`config.mk`:
```
export PLATFORM = asap7
export DESIGN_NAME = burst_cas
export DESIGN_NICKNAME = d
export VERILOG_FILES = /design/src/rtl/burst_cas.sv
export SDC_FILE = /design/constraint.sdc
export NUM_CORES = 1
export LEC_CHECK = 0
export BUFFER_PORTS_ARGS = -buffer_cell BUFx2_ASAP7_75t_R
export CORE_MARGIN = 1
export CORE_UTILIZATION = 60
export CORNER = BC
export CTS_CLUSTER_DIAMETER = 25
export DETAILED_ROUTE_END_ITERATION = 6
export PLACE_DENSITY = 0.86
export SYNTH_ARGS = -nofsm -noshare
export SYNTH_HDL_FRONTEND = slang
export SYNTH_SLANG_ARGS = --single-unit
```
`constraint.sdc`:
```
# times in ps, capacitances in fF
create_clock -name clock_t -period 350 [get_ports clock_t]
set_clock_uncertainty 20 [all_clocks]
set_input_delay 35 -clock clock_t [delete_from_list [all_inputs] [get_ports clock_t]]
set_output_delay 35 -clock clock_t [all_outputs]
set_load 2 [all_outputs]
```
`src/rtl/burst_cas.sv`:
```
// burst_cas: column-command timing stage for the DDR4 controller.
// Holds one request from the activate/precharge sequencer. It waits out tRCD
// (after an ACT) or tCCD (after the previous CAS), then pulses the RD/WR
// command. It frames the data burst window after CL/CWL and reports idle back
// to the sequencer. All outputs come straight from flops.

module burst_cas #(
    parameter int tRCD         = 14,
    parameter int tCCD         = 4,
    parameter int CL           = 14,
    parameter int CWL          = 10,
    parameter int BURST_CYCLES = 4,
    parameter int CA_WIDTH     = 10,
    parameter int BG_WIDTH     = 2,
    parameter int BA_WIDTH     = 2
) (
    input  logic                                   clock_t,
    input  logic                                   reset_n,
    input  logic                                   act_rdy,
    input  logic                                   no_act_rdy,
    input  logic                                   act_rw,
    input  logic [BG_WIDTH-1:0]                    bg_addr,
    input  logic [BA_WIDTH-1:0]                    ba_addr,
    input  logic [CA_WIDTH-1:0]                    col_addr,
    output logic                                   cas_rdy,
    output logic                                   cas_rw,
    output logic [BG_WIDTH+BA_WIDTH+CA_WIDTH-1:0]  cas_reg,
    output logic                                   data_valid,
    output logic                                   data_rw,
    output logic                                   cas_idle,
    output logic                                   proto_err
);

    localparam int ADDR_W = BG_WIDTH + BA_WIDTH + CA_WIDTH;

    // The shared delay counter must reach the longest wait of any state
    // without wrapping. A TCCD wait can last up to tCCD cycles.
    localparam int MAX_A = (tRCD > CL) ? tRCD : CL;
    localparam int MAX_B = (CWL > BURST_CYCLES) ? CWL : BURST_CYCLES;
    localparam int MAX_C = (MAX_A > MAX_B) ? MAX_A : MAX_B;
    localparam int MAX_T = (MAX_C > tCCD) ? MAX_C : tCCD;
    localparam int CNT_W = $clog2(MAX_T + 1);
    localparam int CCD_W = $clog2(tCCD + 1);

    // The counter holds "cycles elapsed in this phase", starting at 1 on the
    // first cycle of the phase.
    localparam logic [CNT_W-1:0] TRCD_END  = CNT_W'(tRCD - 1);
    localparam logic [CNT_W-1:0] CL_END    = CNT_W'(CL - 1);
    localparam logic [CNT_W-1:0] CWL_END   = CNT_W'(CWL - 1);
    localparam logic [CNT_W-1:0] BURST_END = CNT_W'(BURST_CYCLES);
    localparam logic [CNT_W-1:0] CNT_ONE   = CNT_W'(1);
    localparam logic [CCD_W-1:0] CCD_MIN   = CCD_W'(tCCD - 1);
    localparam logic [CCD_W-1:0] CCD_SAT   = CCD_W'(tCCD);
    localparam logic [CCD_W-1:0] CCD_ONE   = CCD_W'(1);

    typedef enum logic [2:0] {
        CAS_IDLE,
        CAS_TRCD,
        CAS_TCCD,
        CAS_CMD,
        CAS_LAT,
        CAS_BURST
    } state_t;

    state_t              state;
    state_t              next_state;
    logic [CNT_W-1:0]    cnt;
    logic [CCD_W-1:0]    ccd_cnt;
    logic                req_rw;
    logic [ADDR_W-1:0]   req_addr;
    logic                accept;
    logic                lat_done;

    logic                cas_rdy_d;
    logic                data_valid_d;
    logic                data_rw_d;
    logic                cas_idle_d;
    logic                load_cas;

    assign accept   = (state == CAS_IDLE) && (act_rdy || no_act_rdy);
    assign lat_done = (cnt == (req_rw ? CWL_END : CL_END));

    // State register.
    // NOTE: every flop in this file uses <= so that all of them update together at the edge.
    always_ff @(posedge clock_t or negedge reset_n) begin
        if (!reset_n) begin
            state <= CAS_IDLE;
        end else begin
            state <= next_state;
        end
    end

    // Next-state decode. act_rdy has priority when both request pulses arrive.
    // NOTE: assigning a default first keeps this comb block from inferring a latch.
    always_comb begin
        next_state = state;
        unique case (state)
            CAS_IDLE: begin
                if (act_rdy) begin
                    next_state = CAS_TRCD;
                end else if (no_act_rdy) begin
                    next_state = CAS_TCCD;
                end
            end
            CAS_TRCD:  if (cnt == TRCD_END)    next_state = CAS_CMD;
            CAS_TCCD:  if (ccd_cnt >= CCD_MIN) next_state = CAS_CMD;
            CAS_CMD:   next_state = CAS_LAT;
            CAS_LAT:   if (lat_done)           next_state = CAS_BURST;
            CAS_BURST: if (cnt == BURST_END)   next_state = CAS_IDLE;
            default:   next_state = CAS_IDLE;
        endcase
    end

    // Output decode from the next state, so the output flops line up with the state.
    always_comb begin
        cas_rdy_d    = (next_state == CAS_CMD);
        load_cas     = (next_state == CAS_CMD);
        data_valid_d = (next_state == CAS_BURST);
        data_rw_d    = (next_state == CAS_BURST) && req_rw;
        cas_idle_d   = (next_state == CAS_IDLE);
    end

    // Output registers. These break every input-to-output combinational path.
    // NOTE: reset returns every output to its idle value at once, without waiting for a clock edge.
    always_ff @(posedge clock_t or negedge reset_n) begin
        if (!reset_n) begin
            cas_rdy    <= 1'b0;
            cas_rw     <= 1'b0;
            cas_reg    <= '0;
            data_valid <= 1'b0;
            data_rw    <= 1'b0;
            cas_idle   <= 1'b1;
        end else begin
            cas_rdy    <= cas_rdy_d;
            data_valid <= data_valid_d;
            data_rw    <= data_rw_d;
            cas_idle   <= cas_idle_d;
            if (load_cas) begin
                cas_rw  <= req_rw;
                cas_reg <= req_addr;
            end
        end
    end

    // Phase counter: 1 on entry to a new state, then counts up. Held at 0 while idle.
    always_ff @(posedge clock_t or negedge reset_n) begin
        if (!reset_n) begin
            cnt <= '0;
        end else if (next_state != state) begin
            cnt <= CNT_ONE;
        end else if (state == CAS_IDLE) begin
            cnt <= '0;
        end else begin
            cnt <= cnt + CNT_ONE;
        end
    end

    // CAS-to-CAS spacing counter: 0 in the CAS cycle, then saturates at tCCD.
    // The reset value is tCCD, so the first CAS after reset has no spacing constraint.
    always_ff @(posedge clock_t or negedge reset_n) begin
        if (!reset_n) begin
            ccd_cnt <= CCD_SAT;
        end else if (next_state == CAS_CMD) begin
            ccd_cnt <= '0;
        end else if (ccd_cnt != CCD_SAT) begin
            ccd_cnt <= ccd_cnt + CCD_ONE;
        end
    end

    // Capture the request type and target when the request is accepted.
    always_ff @(posedge clock_t or negedge reset_n) begin
        if (!reset_n) begin
            req_rw   <= 1'b0;
            req_addr <= '0;
        end else if (accept) begin
            req_rw   <= act_rw;
            req_addr <= {bg_addr, ba_addr, col_addr};
        end
    end

    // Sticky protocol error: a request while busy, or both request pulses at once.
    always_ff @(posedge clock_t or negedge reset_n) begin
        if (!reset_n) begin
            proto_err <= 1'b0;
        end else if (((state != CAS_IDLE) && (act_rdy || no_act_rdy)) ||
                     (act_rdy && no_act_rdy)) begin
            proto_err <= 1'b1;
        end
    end

endmodule

```
`asap7_excerpts/config.mk`:
```
# Excerpt of asap7/config.mk
# The design's config.mk overrides what is set with ?=.
export DONT_USE_CELLS          = *x1p*_ASAP7* *xp*_ASAP7*
export DONT_USE_CELLS          += SDF* ICG*
export PLACE_DENSITY ?= 0.60
export MIN_ROUTING_LAYER       ?= M2
export MIN_CLK_ROUTING_LAYER   ?= M4
export MAX_ROUTING_LAYER       ?= M7
```
`asap7_excerpts/tech.lef`:
```
# Excerpt of asap7/lef/asap7_tech_1x_201209.lef
LAYER M2
  TYPE ROUTING ;
  DIRECTION HORIZONTAL ;
  WIDTH 0.018 ;
  PITCH 0.045 0.036 ;
END M2
LAYER M3
  TYPE ROUTING ;
  DIRECTION VERTICAL ;
  PITCH 0.036 ;
  WIDTH 0.018 ;
END M3
LAYER M4
  TYPE ROUTING ;
  DIRECTION HORIZONTAL ;
  PITCH 0.048 ;
  WIDTH 0.024 ;
END M4
LAYER M5
  TYPE ROUTING ;
  DIRECTION VERTICAL ;
  PITCH 0.048 ;
  WIDTH 0.024 ;
END M5
LAYER M6
  TYPE ROUTING ;
  DIRECTION HORIZONTAL ;
  PITCH 0.064 ;
  WIDTH 0.032 ;
END M6
LAYER M7
  TYPE ROUTING ;
  DIRECTION VERTICAL ;
  PITCH 0.064 ;
  WIDTH 0.032 ;
  TYPE ROUTING ;
  DIRECTION VERTICAL ;
END M7
# Excerpt of asap7/lef/asap7sc7p5t_28_R_1x_220121a.lef
SITE asap7sc7p5t
  CLASS CORE ;
  SIZE 0.054 BY 0.270 ;
END asap7sc7p5t
```
`asap7_excerpts/setRC.tcl`:
```
# Excerpt of asap7/setRC.tcl
# Resistance in kohm and capacitance in fF, per um of wire. Final timing uses extracted values instead.
set_layer_rc -layer M2 -resistance 4.62311E-02 -capacitance 1.84542E-01
set_layer_rc -layer M3 -resistance 3.63251E-02 -capacitance 1.53955E-01
set_layer_rc -layer M4 -resistance 2.03083E-02 -capacitance 1.89434E-01
set_layer_rc -layer M5 -resistance 1.93005E-02 -capacitance 1.71593E-01
set_layer_rc -layer M6 -resistance 1.18619E-02 -capacitance 1.76146E-01
set_layer_rc -layer M7 -resistance 1.25311E-02 -capacitance 1.47030E-01
set_wire_rc -signal -resistance 3.23151E-02 -capacitance 1.73323E-01
set_wire_rc -clock -resistance 5.13971E-02 -capacitance 1.44549E-01
```
`asap7_excerpts/cells.lib`:
```
/* Parts of the Liberty data used for synthesis and timing (excerpt, values as in the source).
   Cells: for some kinds of gate, the type with the most instances after synthesis (run 1). Some
   cells of the worst setup path after layout (run 1) are included. Delay tables are given for some
   arcs of that path, cut to the rows and columns near its slews and loads. Of an arc's conditions,
   only those that set its delay on the path are kept. The other tables are samples, cut to their
   first index points. All files have the units and conditions of the first. Other cells, attributes
   and tables are omitted. */
/* asap7/lib/NLDM/asap7sc7p5t_AO_RVT_FF_nldm_211120.lib.gz */
library (asap7sc7p5t_AO_RVT_FF_nldm_211120) {
  delay_model : table_lookup;
  capacitive_load_unit (1,ff);
  leakage_power_unit : "1pW";
  time_unit : "1ps";
  voltage_unit : "1V";
  nom_temperature : 0;
  nom_voltage : 0.77;
  operating_conditions (PVT_0P77V_0C) {
    process : 1;
    temperature : 0;
    voltage : 0.77;
  }
  lu_table_template (delay_template_7x7_x1) {
    variable_1 : input_net_transition;
    variable_2 : total_output_net_capacitance;
  }
  cell (AO21x1_ASAP7_75t_R) {
    area : 0.08748;
    leakage_power () {
      value : 82.0151;
    }
    pin (Y) {
      direction : output;
      function : "(A1 * A2) + (B)";
      max_capacitance : 46.08;
    }
    pin (A1) {
      direction : input;
      capacitance : 0.620008;
      rise_capacitance : 0.620008;
      fall_capacitance : 0.611597;
    }
    pin (A2) {
      direction : input;
      capacitance : 0.634173;
      rise_capacitance : 0.634173;
      fall_capacitance : 0.634001;
    }
    pin (B) {
      direction : input;
      capacitance : 0.634463;
      rise_capacitance : 0.626818;
      fall_capacitance : 0.634463;
    }
  }
  cell (AO32x1_ASAP7_75t_R) {
    area : 0.11664;
    pin (Y) {
      direction : output;
      function : "(A1 * A2 * A3) + (B1 * B2)";
      max_capacitance : 46.08;
      timing () {
        related_pin : "A3";
        timing_sense : positive_unate;
        timing_type : combinational;
        when : "(A1 * A2 * B1 * !B2)";
        cell_fall (delay_template_7x7_x1) {
          index_1 ("10, 20");
          index_2 ("11.52, 23.04, 46.08");
          values ( \
            "50.4345, 77.1681, 130.447", \
            "52.8307, 79.5636, 132.841" \
          );
        }
      }
    }
    pin (A1) {
      direction : input;
      capacitance : 0.555933;
      rise_capacitance : 0.551033;
      fall_capacitance : 0.555933;
    }
    pin (A2) {
      direction : input;
      capacitance : 0.469737;
      rise_capacitance : 0.469737;
      fall_capacitance : 0.466388;
    }
    pin (A3) {
      direction : input;
      capacitance : 0.517448;
      rise_capacitance : 0.517448;
      fall_capacitance : 0.513832;
    }
    pin (B1) {
      direction : input;
      capacitance : 0.485909;
      rise_capacitance : 0.485159;
      fall_capacitance : 0.485909;
    }
    pin (B2) {
      direction : input;
      capacitance : 0.443089;
      rise_capacitance : 0.443089;
      fall_capacitance : 0.437955;
    }
  }
}
/* asap7/lib/NLDM/asap7sc7p5t_INVBUF_RVT_FF_nldm_220122.lib.gz */
library (asap7sc7p5t_INVBUF_RVT_FF_nldm_211120) {
  cell (INVx1_ASAP7_75t_R) {
    area : 0.04374;
    leakage_power () {
      value : 32.6162;
    }
    pin (Y) {
      direction : output;
      function : "!A";
      max_capacitance : 46.08;
    }
    pin (A) {
      direction : input;
      capacitance : 0.683716;
      rise_capacitance : 0.683678;
      fall_capacitance : 0.683716;
    }
  }
}
/* asap7/lib/NLDM/asap7sc7p5t_OA_RVT_FF_nldm_211120.lib.gz */
library (asap7sc7p5t_OA_RVT_FF_nldm_211120) {
  lu_table_template (delay_template_7x7_x1) {
    variable_1 : input_net_transition;
    variable_2 : total_output_net_capacitance;
  }
  cell (OA21x2_ASAP7_75t_R) {
    area : 0.10206;
    pin (Y) {
      direction : output;
      function : "(A1 * B) + (A2 * B)";
      max_capacitance : 92.16;
      timing () {
        related_pin : "A2";
        timing_sense : positive_unate;
        timing_type : combinational;
        cell_rise (delay_template_7x7_x1) {
          index_1 ("80, 160");
          index_2 ("1.44, 2.88");
          values ( \
            "27.9889, 30.6304", \
            "34.1235, 36.9987" \
          );
        }
      }
    }
    pin (A1) {
      direction : input;
      capacitance : 0.618357;
      rise_capacitance : 0.61012;
      fall_capacitance : 0.618357;
    }
    pin (A2) {
      direction : input;
      capacitance : 0.64849;
      rise_capacitance : 0.64849;
      fall_capacitance : 0.648421;
    }
    pin (B) {
      direction : input;
      capacitance : 0.636321;
      rise_capacitance : 0.636321;
      fall_capacitance : 0.629252;
    }
  }
}
/* asap7/lib/NLDM/asap7sc7p5t_SIMPLE_RVT_FF_nldm_211120.lib.gz */
library (asap7sc7p5t_SIMPLE_RVT_FF_nldm_250407) {
  lu_table_template (delay_template_7x7) {
    variable_1 : input_net_transition;
    variable_2 : total_output_net_capacitance;
  }
  cell (AND2x2_ASAP7_75t_R) {
    area : 0.08748;
    pin (Y) {
      direction : output;
      function : "(A * B)";
      max_capacitance : 92.16;
      timing () {
        related_pin : "A";
        timing_sense : positive_unate;
        timing_type : combinational;
        cell_fall (delay_template_7x7) {
          index_1 ("40, 80");
          index_2 ("1.44, 2.88, 5.76");
          values ( \
            "25.0816, 27.4386, 31.3662", \
            "32.54, 35.0937, 39.1746" \
          );
        }
      }
    }
    pin (A) {
      direction : input;
      capacitance : 0.565527;
      rise_capacitance : 0.565527;
      fall_capacitance : 0.554236;
    }
    pin (B) {
      direction : input;
      capacitance : 0.577011;
      rise_capacitance : 0.576139;
      fall_capacitance : 0.577011;
    }
  }
  cell (AND3x1_ASAP7_75t_R) {
    area : 0.08748;
    cell_leakage_power : 64.4823;
    leakage_power () {
      value : 64.4823;
    }
    pin (Y) {
      direction : output;
      function : "(A * B * C)";
      max_capacitance : 46.08;
    }
    pin (A) {
      direction : input;
      capacitance : 0.653322;
      rise_capacitance : 0.652422;
      fall_capacitance : 0.653322;
    }
    pin (B) {
      direction : input;
      capacitance : 0.612447;
      rise_capacitance : 0.612447;
      fall_capacitance : 0.601276;
    }
    pin (C) {
      direction : input;
      capacitance : 0.645417;
      rise_capacitance : 0.645417;
      fall_capacitance : 0.633478;
    }
  }
  cell (NAND2x2_ASAP7_75t_R) {
    area : 0.1458;
    pin (Y) {
      direction : output;
      function : "(!A) + (!B)";
      max_capacitance : 92.16;
      timing () {
        related_pin : "A";
        timing_sense : negative_unate;
        timing_type : combinational;
        cell_rise (delay_template_7x7) {
          index_1 ("80, 160, 320");
          index_2 ("11.52, 23.04");
          values ( \
            "44.9362, 62.9085", \
            "61.2255, 84.9883", \
            "85.1937, 116.415" \
          );
        }
      }
    }
    pin (A) {
      direction : input;
      capacitance : 2.09909;
      rise_capacitance : 2.09909;
      fall_capacitance : 2.03619;
    }
    pin (B) {
      direction : input;
      capacitance : 2.22176;
      rise_capacitance : 2.21795;
      fall_capacitance : 2.22176;
    }
  }
  cell (NOR2x1_ASAP7_75t_R) {
    area : 0.08748;
    cell_leakage_power : 45.8729;
    leakage_power () {
      value : 45.8729;
    }
    pin (Y) {
      direction : output;
      function : "(!A * !B)";
      max_capacitance : 46.08;
    }
    pin (A) {
      direction : input;
      capacitance : 1.08944;
      rise_capacitance : 1.05275;
      fall_capacitance : 1.08944;
    }
    pin (B) {
      direction : input;
      capacitance : 1.10419;
      rise_capacitance : 1.10419;
      fall_capacitance : 1.10223;
    }
  }
}
/* asap7/lib/NLDM/asap7sc7p5t_SEQ_RVT_FF_nldm_220123.lib */
library (asap7sc7p5t_SEQ_RVT_FF_nldm_220123) {
  lu_table_template (delay_template_7x7) {
    variable_1 : input_net_transition;
    variable_2 : total_output_net_capacitance;
  }
  power_lut_template (passive_power_template_7x1) {
    variable_1 : input_transition_time;
  }
  cell (DFFASRHQNx1_ASAP7_75t_R) {
    area : 0.37908;
    leakage_power () {
      value : 190.671;
    }
    pin (QN) {
      direction : output;
      function : "IQN";
      max_capacitance : 46.08;
      timing () {
        related_pin : "CLK";
        timing_sense : non_unate;
        timing_type : rising_edge;
        cell_fall (delay_template_7x7) {
          index_1 ("20, 40");
          index_2 ("5.76, 11.52, 23.04");
          values ( \
            "60.73, 76.2625, 103.966", \
            "64.8754, 80.4174, 108.155" \
          );
        }
      }
    }
    pin (CLK) {
      direction : input;
      capacitance : 0.503152;
      rise_capacitance : 0.503152;
      fall_capacitance : 0.502958;
      internal_power () {
        when : "(!D * !RESETN * !SETN * !QN)";
        rise_power (passive_power_template_7x1) {
          index_1 ("5, 10");
          values ( \
            "0.3345, 0.32966" \
          );
        }
      }
    }
    pin (D) {
      direction : input;
      capacitance : 0.623429;
      rise_capacitance : 0.623429;
      fall_capacitance : 0.620511;
    }
    pin (RESETN) {
      direction : input;
      capacitance : 0.802909;
      rise_capacitance : 0.802909;
      fall_capacitance : 0.800303;
    }
    pin (SETN) {
      direction : input;
      capacitance : 1.16446;
      rise_capacitance : 1.16211;
      fall_capacitance : 1.16446;
    }
    ff (IQN,IQNN) {
      clear : "!SETN";
      clocked_on : "CLK";
      next_state : "!D";
      preset : "!RESETN";
    }
  }
}
```
# Word level (Yosys, flattened, before mapping)
# Index checks and enable logic that the tools add are counted.
# word_totals
ff_bits	45
output_inout_bits	20
elab_cells	49
# classes
add_sub_neg	2
magnitude_cmp	1
eq_ne	12
n_mux	12
reduce_logical	10
# ops
op	n
3-bit two-way mux	9
3-bit one-hot mux with 6 select lines	1
3-bit by 2-bit equality test with 1-bit output, second input constant	3
3-bit equality test, second input constant	3
4-bit two-way mux	2
3-bit zero test	2
4-bit by 1-bit adder with 4-bit output, second input constant	1
4-bit by 3-bit equality test with 1-bit output, second input constant	1
4-bit equality test	1
4-bit equality test, second input constant	1
1-bit logical AND	4
3-bit by 1-bit adder with 3-bit output, second input constant	1
3-bit by 1-bit equality test with 1-bit output, second input constant	1
3-bit by 2-bit >= comparator with 1-bit output, second input constant	1
3-bit inequality test	1
3-bit inequality test, second input constant	1
3-bit nonzero test	1
1-bit logical OR	2
2-bit nonzero test	1

# Longest topological paths before layout
# Gate-level depths: netlist (run 1).
# logic_depth
ltp_word	6
mapped_depth	8

# Worst setup path after synthesis (run 1)
# No wires, ideal clock.
# synth_path
path_type	register to register
from	register state[0]
to	register ccd_cnt[0]
t_arrival_ps	166.2
required_ps	315.2
path_slack_ps	149.0
path_stages_with_launch	7
synth_period_minus_slack_ps	201.0
path_cell_list	DFFASRHQNx1 INVx2 AND2x2 AO32x1 BUFx6f NAND2x2 OA211x2
# synth_via
elab_chain_cells	5
word_cells_on_any_way	16
# synth_rtl
item	line	source
from (decl)	65	state_t state;
from (signal assigned)	89	state <= next_state;
3-bit two-way mux	101	end else if (no_act_rdy) begin
3-bit two-way mux	99	if (act_rdy) begin
3-bit one-hot mux with 6 select lines *	97	unique case (state)
3-bit by 2-bit equality test with 1-bit output *	163	end else if (next_state == CAS_CMD) begin
3-bit two-way mux or 2-bit nonzero test (tied branches)	n/a	
to (signal assigned)	166	ccd_cnt <= ccd_cnt + CCD_ONE;
to (decl)	68	logic [CCD_W-1:0] ccd_cnt;
# Every way passes the cells marked *; elsewhere a longest branch is shown, timed or not.
# A chain may end at the register's enable or synchronous reset.

# Final worst setup path (run 1)
# layout_path
from	register state[1]
to	register cas_reg[8]
# layout_via
elab_chain_cells	4
word_cells_on_any_way	14
# layout_rtl
item	line	source
3-bit two-way mux	101	
3-bit two-way mux	99	
3-bit one-hot mux with 6 select lines *	97	
3-bit by 2-bit equality test with 1-bit output *	117	load_cas = (next_state == CAS_CMD);
to (signal assigned)	140	cas_reg <= req_addr;
to (decl)	27	output logic [BG_WIDTH+BA_WIDTH+CA_WIDTH-1:0] cas_reg,
# Marks and branches as above.

# Cells and area after synthesis (run 1), for the excerpt's cell types
# synth_cells_by_type
cell	n	area_um2
DFFASRHQNx1	45	17.059
INVx1	31	1.356
AND3x1	18	1.575
AO21x1	17	1.487
NOR2x1	14	1.225
OA21x2	6	0.612
AND2x2	5	0.437
NAND2x2	1	0.146
AO32x1	1	0.117
types not in the excerpt (28)	64	7.436
all cells	202	31.449

# Worst setup path after layout (run 1), arc by arc
# With extracted wires. A load is pins plus wire; the timer also models wire resistance, so a delay can differ from the table's value at that load.
# layout_path_start
path_type	register to register
launch_clock_arrival_ps	40.5
# layout_path_arcs
cell	pins	edge_in_out	wire_delay_in_ps	input_slew_ps	fanout	output_load_fF	arc_delay_ps	out_arrival_ps
DFFASRHQNx1	CLK -> QN	rise -> fall	0.0	30.1	8	8.06	68.7	109.2
AND2x2	A -> Y	fall -> fall	0.6	53.7	3	2.11	28.7	138.5
AO32x1	A3 -> Y	fall -> fall	0.2	10.5	18	14.62	55.5	194.2
NAND2x2	A -> Y	fall -> rise	3.1	82.1	19	19.68	56.6	253.9
OA21x2	A2 -> Y	rise -> rise	4.0	82.2	1	0.71	26.8	284.7
# layout_path_end
t_arrival_ps	284.8
required_ps	358.4
path_slack_ps	73.6

==> results of run 1 <==
==> area by class of cell <==
| type | instances | area, µm² |
|---|---|---|
| flip-flops and latches | 45 | 17.1 |
| multi-input cells | 112 | 11.6 |
| fillers | 234 | 11.3 |
| repair buffers | 67 | 4.88 |
| tie cells | 45 | 1.97 |
| inverters | 34 | 1.55 |
| well taps | 52 | 1.52 |
| clock buffers | 6 | 0.437 |
| clock inverters | 2 | 0.175 |
==> cell usage in the layout (no fill, tap or decap), types with 2 or more instances in the layout <==
cell,netlist,final
AOI21x1,14,14
TIEHIx1,1,45
NOR2x1,14,14
OR3x1,4,4
DFFASRHQNx1,45,45
INVx4,0,2
OA211x2,2,2
AND2x2,5,5
OA21x2,6,6
OAI21x1,2,2
INVx2,2,2
XOR2x2,3,3
BUFx2,2,73
NAND2x1,5,5
AO21x1,17,17
AND3x1,18,18
AND4x2,2,2
INVx1,31,31
OR2x2,6,6
==> per-layer routing <==
metal / wire length [µm] / part of all wire (%)
M2: 176 / 32
M3: 284 / 52
M4: 65 / 12
M5: 19 / 3.5
M6: 0 / 0
M7: 0 / 0
==> timing repair <==
item | in CTS | in global routing
hold buffers | 29 | 0
setup buffers | 0 | 0
hold endpoints to repair | 15 | 0
==> worst register-to-register path, stage by stage (launching register included) <==
cell,delay (ps)
DFFASRHQNx1,69
AND2x2,29
AO32x1,56
NAND2x2,60
OA21x2,31
==> power by group through the flow <==
| stage | Sequential [mW] | Clock (mW) | Combinational, mW |
|---|---|---|---|
| after CTS | 0.392 | 0.0921 | 0.421 |
| after global routing | 0.398 | 0.0961 | 0.440 |
| final | 0.392 | 0.0917 | 0.422 |
| after detailed placement | 0.398 | 0 | 0.413 |
| after floorplan | 0.380 | 0 | 0.379 |
| after global placement | 0.396 | 0 | 0.407 |
==> cells by family after synthesis <==
| logic type | after synthesis |
|---|---|
| AO/OA/AOI/OAI | 46 |
| buffers and inverters | 44 |
| adder cells (fa/ha/maj) | 1 |
| XOR/XNOR | 4 |
| flip-flops | 45 |
| other | 1 |
| AND/OR/NAND/NOR | 61 |
==> final timing paths <==
check                       startpoint           to  slack (ps)
setup / recovery              state[1]   cas_reg[8]          74
hold / removal                 reset_n       cnt[3]          -3
setup reg to reg              state[1]   cas_reg[8]          74
hold reg to reg             cas_reg[5]   cas_reg[5]          20
max in group asynchronous      reset_n   ccd_cnt[2]         251
min in group clock_t       col_addr[8]  req_addr[8]           5
==> flow_metrics.tcl, run 1 <==
set metrics [dict create \
    status "complete, but fails checks" \
    violations "negative hold slack" \
    htree_num_levels 2 \
    syn2layout_area_growth_pct 24.5 \
    synthXorXnorAreaFrac_pct 2.04 \
    grtUsagem2_pct 17.4 \
    p_per_area_nw_per_um2 23100 \
    m4_usage_pct 3.23 \
    synthAdderAreaFrac_pct 0.417 \
    power.switching_mw 0.358 \
    grt_pass1_vias 2067 \
    synth_top_area_share_pct 54.2 \
    first_pass_iters 4 \
    finalHoldViolCount 7 \
    ys_top_cells_by_count "DFFASRHQNx1 (45), INVx1 (31), AND3x1 (18), AO21x1 (17)" \
    netSwitchingFraction_pct 39.5 \
    n_antenna_cell 0 \
    p_seq_share_pct 43.3 \
    yosysTopAreaCell "DFFASRHQNx1" \
    rr_worst_depth 4 \
    nets 329 \
    cts_resized 0 \
    drt_wl_total_um 544 \
    cp_num_cells 4 \
    finalMaxSlewViolations 0 \
    gr-total-overflow 0 \
    cellLeakagePower_nw 17.9 \
    cts_tree "built" \
    synthFlopType "DFFASRHQNx1" \
    place_inst 326 \
    design_area_um2 39.2 \
    crit_chain "AND2x2 -> AO32x1 -> NAND2x2 -> OA21x2" \
    cp_max_fo 19 \
    drcViolationCount 0 \
    ios 39 \
    worstSetupEndpointType "register" \
    tightest_slew_ps 146 \
    drtIter0Drc 70 \
    setup_viol 0 \
    synth.area.top_cells "DFFASRHQNx1 (54%), AOI21x1 (5.2%), AND3x1 (5.0%), AO21x1 (4.7%), INVx1 (4.3%)" \
    max-clock-path-buffers 2 \
    clock-root-buffer "BUFx2" \
    arrival_ps 285 \
    final.setup.tns_ps 0 \
    fmax_mhz 3620 \
    finalCritPeriodShare_pct 79.0 \
    port_buffers 38 \
    finish.utilization_pct 77.7 \
    die_w_um 9.24 \
    dpl_cell_area_um2 36.4 \
    ys_ff_latch 45 \
    synth_simple_gate_area_share_pct 18.6 \
    final.setup.worst_slack_ps 73.6 \
    cts.clk_slew.worst_paths_ps 30 \
    clock_latency_ps 41 \
    grt_pass1_wl_um 910 \
    routed_via_density 5.96 \
    wl_per_cell_um 1.50 \
    hold_class "in -> async" \
    yosys_warnings 1 \
    power.total_mw 0.906 \
    ys_types 37 \
    syn_inst 202 \
    timing.hold.ws_ps -2.62 \
    fin_cells 363 \
    synth_comb_area_leader "simple AND/OR/NAND/NOR gates" \
    postSynth.asyncResetShare_pct 100 \
    cap_violations 0 \
    p_int_mw 0.549 \
    grt.busiest_layer "M2" \
    num_rows 26 \
    syn_avg_cell_area_um2 0.156 \
    crit_type "reg -> reg" \
    grt.total_usage_pct 8.27 \
    start_util_pct 62.4 \
    ir_worst_vdd_v 0.00618 \
    drive_above_1_share_pct 35.4 \
    rsz0062_at_grt "false" \
    m3_usage_pct 17.1 \
    postRouteAntennaNets 0 \
    die_area_um2 85.4 \
    hpwl_um 386 \
    path_buf_inv 0 \
    vias 2163 \
    slowest_delay_ps 69 \
    synth_compound_area_share_pct 15.8 \
    cpLargestDelayFamily "simple AND/OR/NAND/NOR gates" \
    yosysSeqAreaShare_pct 54.2 \
    core-area_um2 50.4 \
    cts_sinks 45 \
    synth.most_common_cell "DFFASRHQNx1" \
    critPathSlowestCell "DFFASRHQNx1" \
    place_ws_ps 81.7 \
    start_kind "register" \
    grt_max_degree 46 \
    power_frac_clock_pct 10.1 \
    power_frac_comb_pct 46.6 \
    final.min_clock_period_ps 276 \
    synth_area_um2 31.4 \
    place_congestion 0.539 \
    die_h_um 9.24 \
    max-slew-margin-rel_pct 54.4 \
    required_ps 358 \
    numCtsBuffers 5 \
]
Power figures use the tool's default switching activity.
==> run 2, diff against run 1 <==
--- a/config.mk
+++ b/config.mk
@@ -5,13 +5,14 @@
 export SDC_FILE = /design/constraint.sdc
 export NUM_CORES = 1
 export LEC_CHECK = 0
+export ABC_AREA = 1
 export BUFFER_PORTS_ARGS = -buffer_cell BUFx2_ASAP7_75t_R
 export CORE_MARGIN = 1
-export CORE_UTILIZATION = 60
+export CORE_UTILIZATION = 57
 export CORNER = BC
 export CTS_CLUSTER_DIAMETER = 25
 export DETAILED_ROUTE_END_ITERATION = 6
-export PLACE_DENSITY = 0.86
+export PLACE_DENSITY = 0.82
 export SYNTH_ARGS = -nofsm -noshare
 export SYNTH_HDL_FRONTEND = slang
 export SYNTH_SLANG_ARGS = --single-unit
==> constraint.sdc (replaced) <==
# times in ps, capacitances in fF
create_clock -name clock_t -period 280 [get_ports clock_t]
set_clock_uncertainty 20 [all_clocks]
set_input_delay 28 -clock clock_t [delete_from_list [all_inputs] [get_ports clock_t]]
set_output_delay 28 -clock clock_t [all_outputs]
set_load 2 [all_outputs]
==> flow_metrics.tcl, run 2 <==
set metrics [dict create \
    status "complete, but fails checks" \
    violations "negative hold slack" \
    first_pass_iters 6 \
    core-area_um2 59.2 \
    drcViolationCount 0 \
    htree_num_levels 2 \
    max-clock-path-buffers 2 \
    fmax_mhz 3910 \
    ios 39 \
    tightest_slew_ps 169 \
    start_kind "register" \
    path_common_cell "NOR2x1" \
    cap_violations 0 \
    yosysTopAreaCell "DFFASRHQNx1" \
    die_area_um2 97.1 \
    final_common_cell "BUFx2" \
    clock-root-buffer "BUFx2" \
    required_ps 286 \
    port_buffers 38 \
    postRouteAntennaNets 0 \
    cts_resized 0 \
    finalHoldViolCount 6 \
    finalCritPeriodShare_pct 91.4 \
    crit_chain "INVx2 -> NAND2x2 -> NOR2x1 -> NAND2x1 -> NAND2x2 -> OAI21x1 -> BUFx3 -> NOR2x1 -> NOR2x1" \
    slowest_delay_ps 68 \
    dpl_cell_area_um2 41.3 \
    drive_above_1_share_pct 34.9 \
    final.setup.tns_ps 0 \
    final_cell_mix "BUFx2 (76), INVx1 (47), DFFASRHQNx1 (45), TIEHIx1 (45), NOR2x1 (37)" \
    wl_per_cell_um 1.31 \
    hpwl_um 392 \
    finalMaxSlewViolations 0 \
    ir_worst_vdd_v 0.00667 \
    synthXorXnorAreaFrac_pct 1.37 \
    rsz0062_at_grt "false" \
    yosys_warnings 1 \
    ys_ff_latch 45 \
    critPathSlowestCell "DFFASRHQNx1" \
    routed_via_density 5.37 \
    grt_max_degree 46 \
    cts_setup_buffers 0 \
    place_congestion 0.530 \
    gr-total-overflow 0 \
    synth_comb_area_leader "simple AND/OR/NAND/NOR gates" \
    nets 383 \
    synthAdderAreaFrac_pct 0.373 \
    p_per_area_nw_per_um2 30200 \
    crit_type "reg -> reg" \
    ys_top_cells_by_count "INVx1 (47), DFFASRHQNx1 (45), NOR2x1 (37), NAND2x1 (27), AOI21x1 (21)" \
    cellLeakagePower_nw 20.3 \
    drt_wl_total_um 549 \
    die_h_um 9.86 \
    timing.hold.ws_ps -8.08 \
    die_w_um 9.86 \
    worstSetupEndpointType "register" \
    syn2layout_area_growth_pct 26.1 \
    postSynth.asyncResetShare_pct 100 \
    n_antenna_cell 0 \
    synth.area.top_cells "DFFASRHQNx1 (48%), NOR2x1 (9.2%), AOI21x1 (7.0%), NAND2x1 (6.7%), INVx1 (5.8%)" \
    place_inst 380 \
    synthFlopType "DFFASRHQNx1" \
    cts.clk_slew.worst_paths_ps 29 \
    max-slew-margin-rel_pct 47.2 \
    synth_compound_area_share_pct 13.9 \
    yosysSeqAreaShare_pct 48.5 \
    grt_pass1_wl_um 957 \
    cts_tree "built" \
    clock_latency_ps 41 \
    syn_inst 244 \
    drtIter0Drc 30 \
    setup_viol 0 \
    hold_class "in -> async" \
    cp_max_fo 11 \
    fin_cells 420 \
    vias 2254 \
    synth_top_area_share_pct 48.5 \
    synth_simple_gate_area_share_pct 27.0 \
    numCtsBuffers 5 \
    holdBufCountCts 33 \
    num_rows 28 \
    design_area_um2 44.4 \
    grt_pass1_vias 2290 \
    synth_area_um2 35.2 \
    ys_types 25 \
    start_util_pct 59.4 \
    cts_sinks 45 \
    syn_avg_cell_area_um2 0.144 \
    grt.total_usage_pct 7.51 \
    arrival_ps 262 \
    synth.most_common_cell "INVx1" \
    final.min_clock_period_ps 256 \
]
run 2: changes by cell type after synthesis, sizes merged, moves of 7 or more:
cell,previous run,this run
NAND2,6,31
OA21,6,15
INV,34,52
AO21,17,3
AOI21,14,21
NOR2,14,46
AND3,18,2
run 2: path summary, 6_finish.rpt:
| check | cells past startpoint | slack [ps] | end | from |
|---|---|---|---|---|
| max in group asynchronous | 2 | 168 | cas_idle | reset_n |
| worst min-delay path | 2 | -8 | cnt[1] | reset_n |
| worst min register to register | 1 | 18 | proto_err | proto_err |
| worst max-delay path | 9 | 24 | cas_reg[9] | state[0] |
| worst max register to register | 9 | 24 | cas_reg[9] | state[0] |
| min in group clock_t | 4 | 3 | req_rw | act_rw |
run 2: report_power, final:
part,switching [mW],internal [mW]
Sequential,0.0822,0.407
Clock,0.0769,0.0429
Combinational,0.427,0.306
run 2: area by class of cell:
type | instances | area [µm²]
clock inverters | 1 | 0.0875
inverters | 52 | 2.35
fillers | 301 | 14.8
clock buffers | 6 | 0.539
tie cells | 45 | 1.97
well taps | 56 | 1.63
flip-flops and latches | 45 | 17.1
multi-input cells | 138 | 15.0
repair buffers | 77 | 5.76
run 2: layer usage:
layer	GRT usage [%]	routed length [µm]
M7	0	0
M6	0	0
M5	2.30	22
M4	2.79	50
M3	16.3	290
M2	15.1	186
run 2: cell families (layout without fill, tap and decap cells):
| group | count (synthesis) | after routing |
|---|---|---|
| and+or+nand+nor | 91 | 91 |
| buffers and inverters | 60 | 136 |
| DFF | 45 | 45 |
| AOI/OAI and AO/OA | 43 | 43 |
| xor gates and xnor gates | 3 | 3 |
| adders and majority gates | 1 | 1 |
| other | 1 | 45 |
run 2: per-stage QoR:
stage / hold WS, ps / util (%) / total power [mW] / setup slack (ps)
CTS: 2.20 / 75.0 / 1.35 / 23.0
detailed placement: 17.9 / 69.9 / 1.22 / 29.7
global route: 1.12 / 75.0 / 1.39 / 14.7
finish: -8.08 / 75.0 / 1.34 / 24.2
global placement: 16.8 / 69.9 / 1.21 / 33.5
floorplan: -17.8 / - / 1.11 / 29.7
run 2: critical path, delay by kind of cell, from the launching register on:
kind / cells / cell delay, ps
AOI/OAI and AO/OA: 1 / 13
and+or+nand+nor: 6 / 88
DFF: 1 / 68
buffers and inverters: 2 / 49
==> run 3, diff against run 2 <==
--- a/config.mk
+++ b/config.mk
@@ -8,11 +8,11 @@
 export ABC_AREA = 1
 export BUFFER_PORTS_ARGS = -buffer_cell BUFx2_ASAP7_75t_R
 export CORE_MARGIN = 1
-export CORE_UTILIZATION = 57
+export CORE_UTILIZATION = 55
 export CORNER = BC
 export CTS_CLUSTER_DIAMETER = 25
 export DETAILED_ROUTE_END_ITERATION = 6
-export PLACE_DENSITY = 0.82
+export PLACE_DENSITY = 0.79
 export SYNTH_ARGS = -nofsm -noshare
 export SYNTH_HDL_FRONTEND = slang
 export SYNTH_SLANG_ARGS = --single-unit
==> flow_metrics.tcl, run 3 (synthesized netlist as in run 2, its figures left out) <==
set metrics [dict create \
    ir_worst_vdd_v 0.00623 \
    arrival_ps 261 \
    fin_cells 426 \
    p_int_mw 0.754 \
    gr-total-overflow 0 \
    drt_wl_total_um 596 \
    crit_type "reg -> reg" \
    drtIter0Drc 27 \
    max-clock-path-buffers 2 \
    wl_m2_um 203 \
    grt.total_usage_pct 8.03 \
    port_buffers 38 \
    min_from "col_addr[1]" \
    m4WireLength_um 58 \
    routed_via_density 5.49 \
    netSwitchingFraction_pct 43.8 \
    r2r-start "state[0]" \
    cellLeakagePower_nw 20.5 \
    power.switching_mw 0.587 \
    numCtsBuffers 5 \
    power.total_mw 1.34 \
    place_ws_ps 37.9 \
    design_area_um2 44.8 \
    rr_endpoint "cas_reg[3]" \
    die_area_um2 99.9 \
    syn2layout_area_growth_pct 27.2 \
    status "completed" \
    final.setup.worst_slack_ps 26.9 \
    timing.hold.ws_ps 2.61 \
    rr_worst_depth 9 \
    drive_above_1_share_pct 35.6 \
    worstSetupEndpointType "register" \
    ios 39 \
    rrSetupSlack_ps 27 \
    final_common_cell "BUFx2" \
    tightest_slew_ps 94.0 \
    cts.clk_slew.worst_paths_ps 30 \
    grt_max_degree 26 \
    cp_max_fo 18 \
    num_rows 29 \
    p_per_area_nw_per_um2 30000 \
    max-slew-margin-rel_pct 70.6 \
    core-area_um2 62.2 \
    fmax_mhz 3950 \
    hold_class "in -> reg" \
    wl_m3_um 310 \
    final.setup.tns_ps 0 \
    cts_sinks 45 \
    die_w_um 10.0 \
    place_congestion 0.516 \
    finalCritPeriodShare_pct 90.4 \
    first_pass_iters 4 \
    cap_violations 0 \
    final_cell_mix "BUFx2 (81), INVx1 (47), DFFASRHQNx1 (45), TIEHIx1 (45), NOR2x1 (37)" \
    finalMaxSlewViolations 0 \
    grt_pass1_wl_mm 1.01 \
    final.min_clock_period_ps 253 \
    rsz0062_at_grt "false" \
    cts_tree "built" \
    nets 386 \
    start_kind "register" \
    n_antenna_cell 0 \
    whs_path_depth 4 \
    dpl_cell_area_um2 41.4 \
    clock_latency_ps 41 \
    start_util_pct 56.6 \
    hold_path_end "req_addr[1]" \
    power_frac_comb_pct 54.3 \
    vias 2338 \
    required_ps 288 \
    clock-root-buffer "BUFx2" \
    grt_pass1_vias 2247 \
    cts_setup_buffers 0 \
    finish.utilization_pct 72.0 \
    place_inst 381 \
    postRouteAntennaNets 0 \
    finalHoldViolCount 0 \
    cts_resized 0 \
    hpwl_um 413 \
    p_seq_share_pct 36.4 \
    htree_num_levels 2 \
    power_frac_clock_pct 9.3 \
    setup_viol 0 \
    wl_per_cell_um 1.40 \
    die_h_um 10.0 \
    drcViolationCount 0 \
]
==> run 3: changes by cell type in the layout (fill, tap and decap cells not counted) <==
cell    before  now
BUFx2       76   81
BUFx3        5    3
BUFx6f       1    2
INVx3        0    1
INVx4        1    0
==> run 3: power by group through the flow <==
stage	Combinational, mW	Sequential (mW)	Clock [mW]
final	0.728	0.489	0.125
after global routing	0.764	0.496	0.133
after CTS	0.730	0.490	0.126
after detailed placement	0.715	0.498	0
after global placement	0.710	0.496	0
after floorplan	0.628	0.477	0
==> run 3: layout make-up <==
cell class	instances	area, µm²
tie cells	45	1.97
clock inverters	1	0.0729
well taps	58	1.69
fillers	348	17.4
multi-input cells	138	15.0
flip-flops and latches	45	17.1
repair buffers	80	6.02
inverters	52	2.35
clock buffers	7	0.612
==> run 3: worst max-delay path by stage <==
stage / start / to / cells past startpoint
final: state[0] / cas_reg[3] / 9
after global routing: state[0] / cas_reg[10] / 9
after CTS: state[0] / cas_reg[10] / 9
after detailed placement: state[0] / cas_reg[9] / 9
after global placement: state[0] / cas_reg[10] / 9
after floorplan: state[1] / ccd_cnt[1] / 8
==> run 3: what timing repair did <==
item,CTS,global route
endpoints found under the setup margin,0,0
hold buffers,37,0
endpoints found under the hold margin,43,0
==> run 3: worst max-delay path, stage by stage, from the launching register on <==
cell,delay (ps)
DFFASRHQNx1,69
INVx2,17
NAND2x2,17
NOR2x1,19
NAND2x1,20
NAND2x2,10
OAI21x1,13
BUFx6f,21
NOR2x2,11
NOR2x1,9
==> run 3: per-layer routing <==
metal  vias up  track usage [%]  share of wire (%)
M7           -                0                  0
M6           0                0                  0
M5           0             2.70                4.0
M4          29             3.20                9.7
M3         116             16.9                 52
M2        1267             16.2                 34
M1         926                -                  -
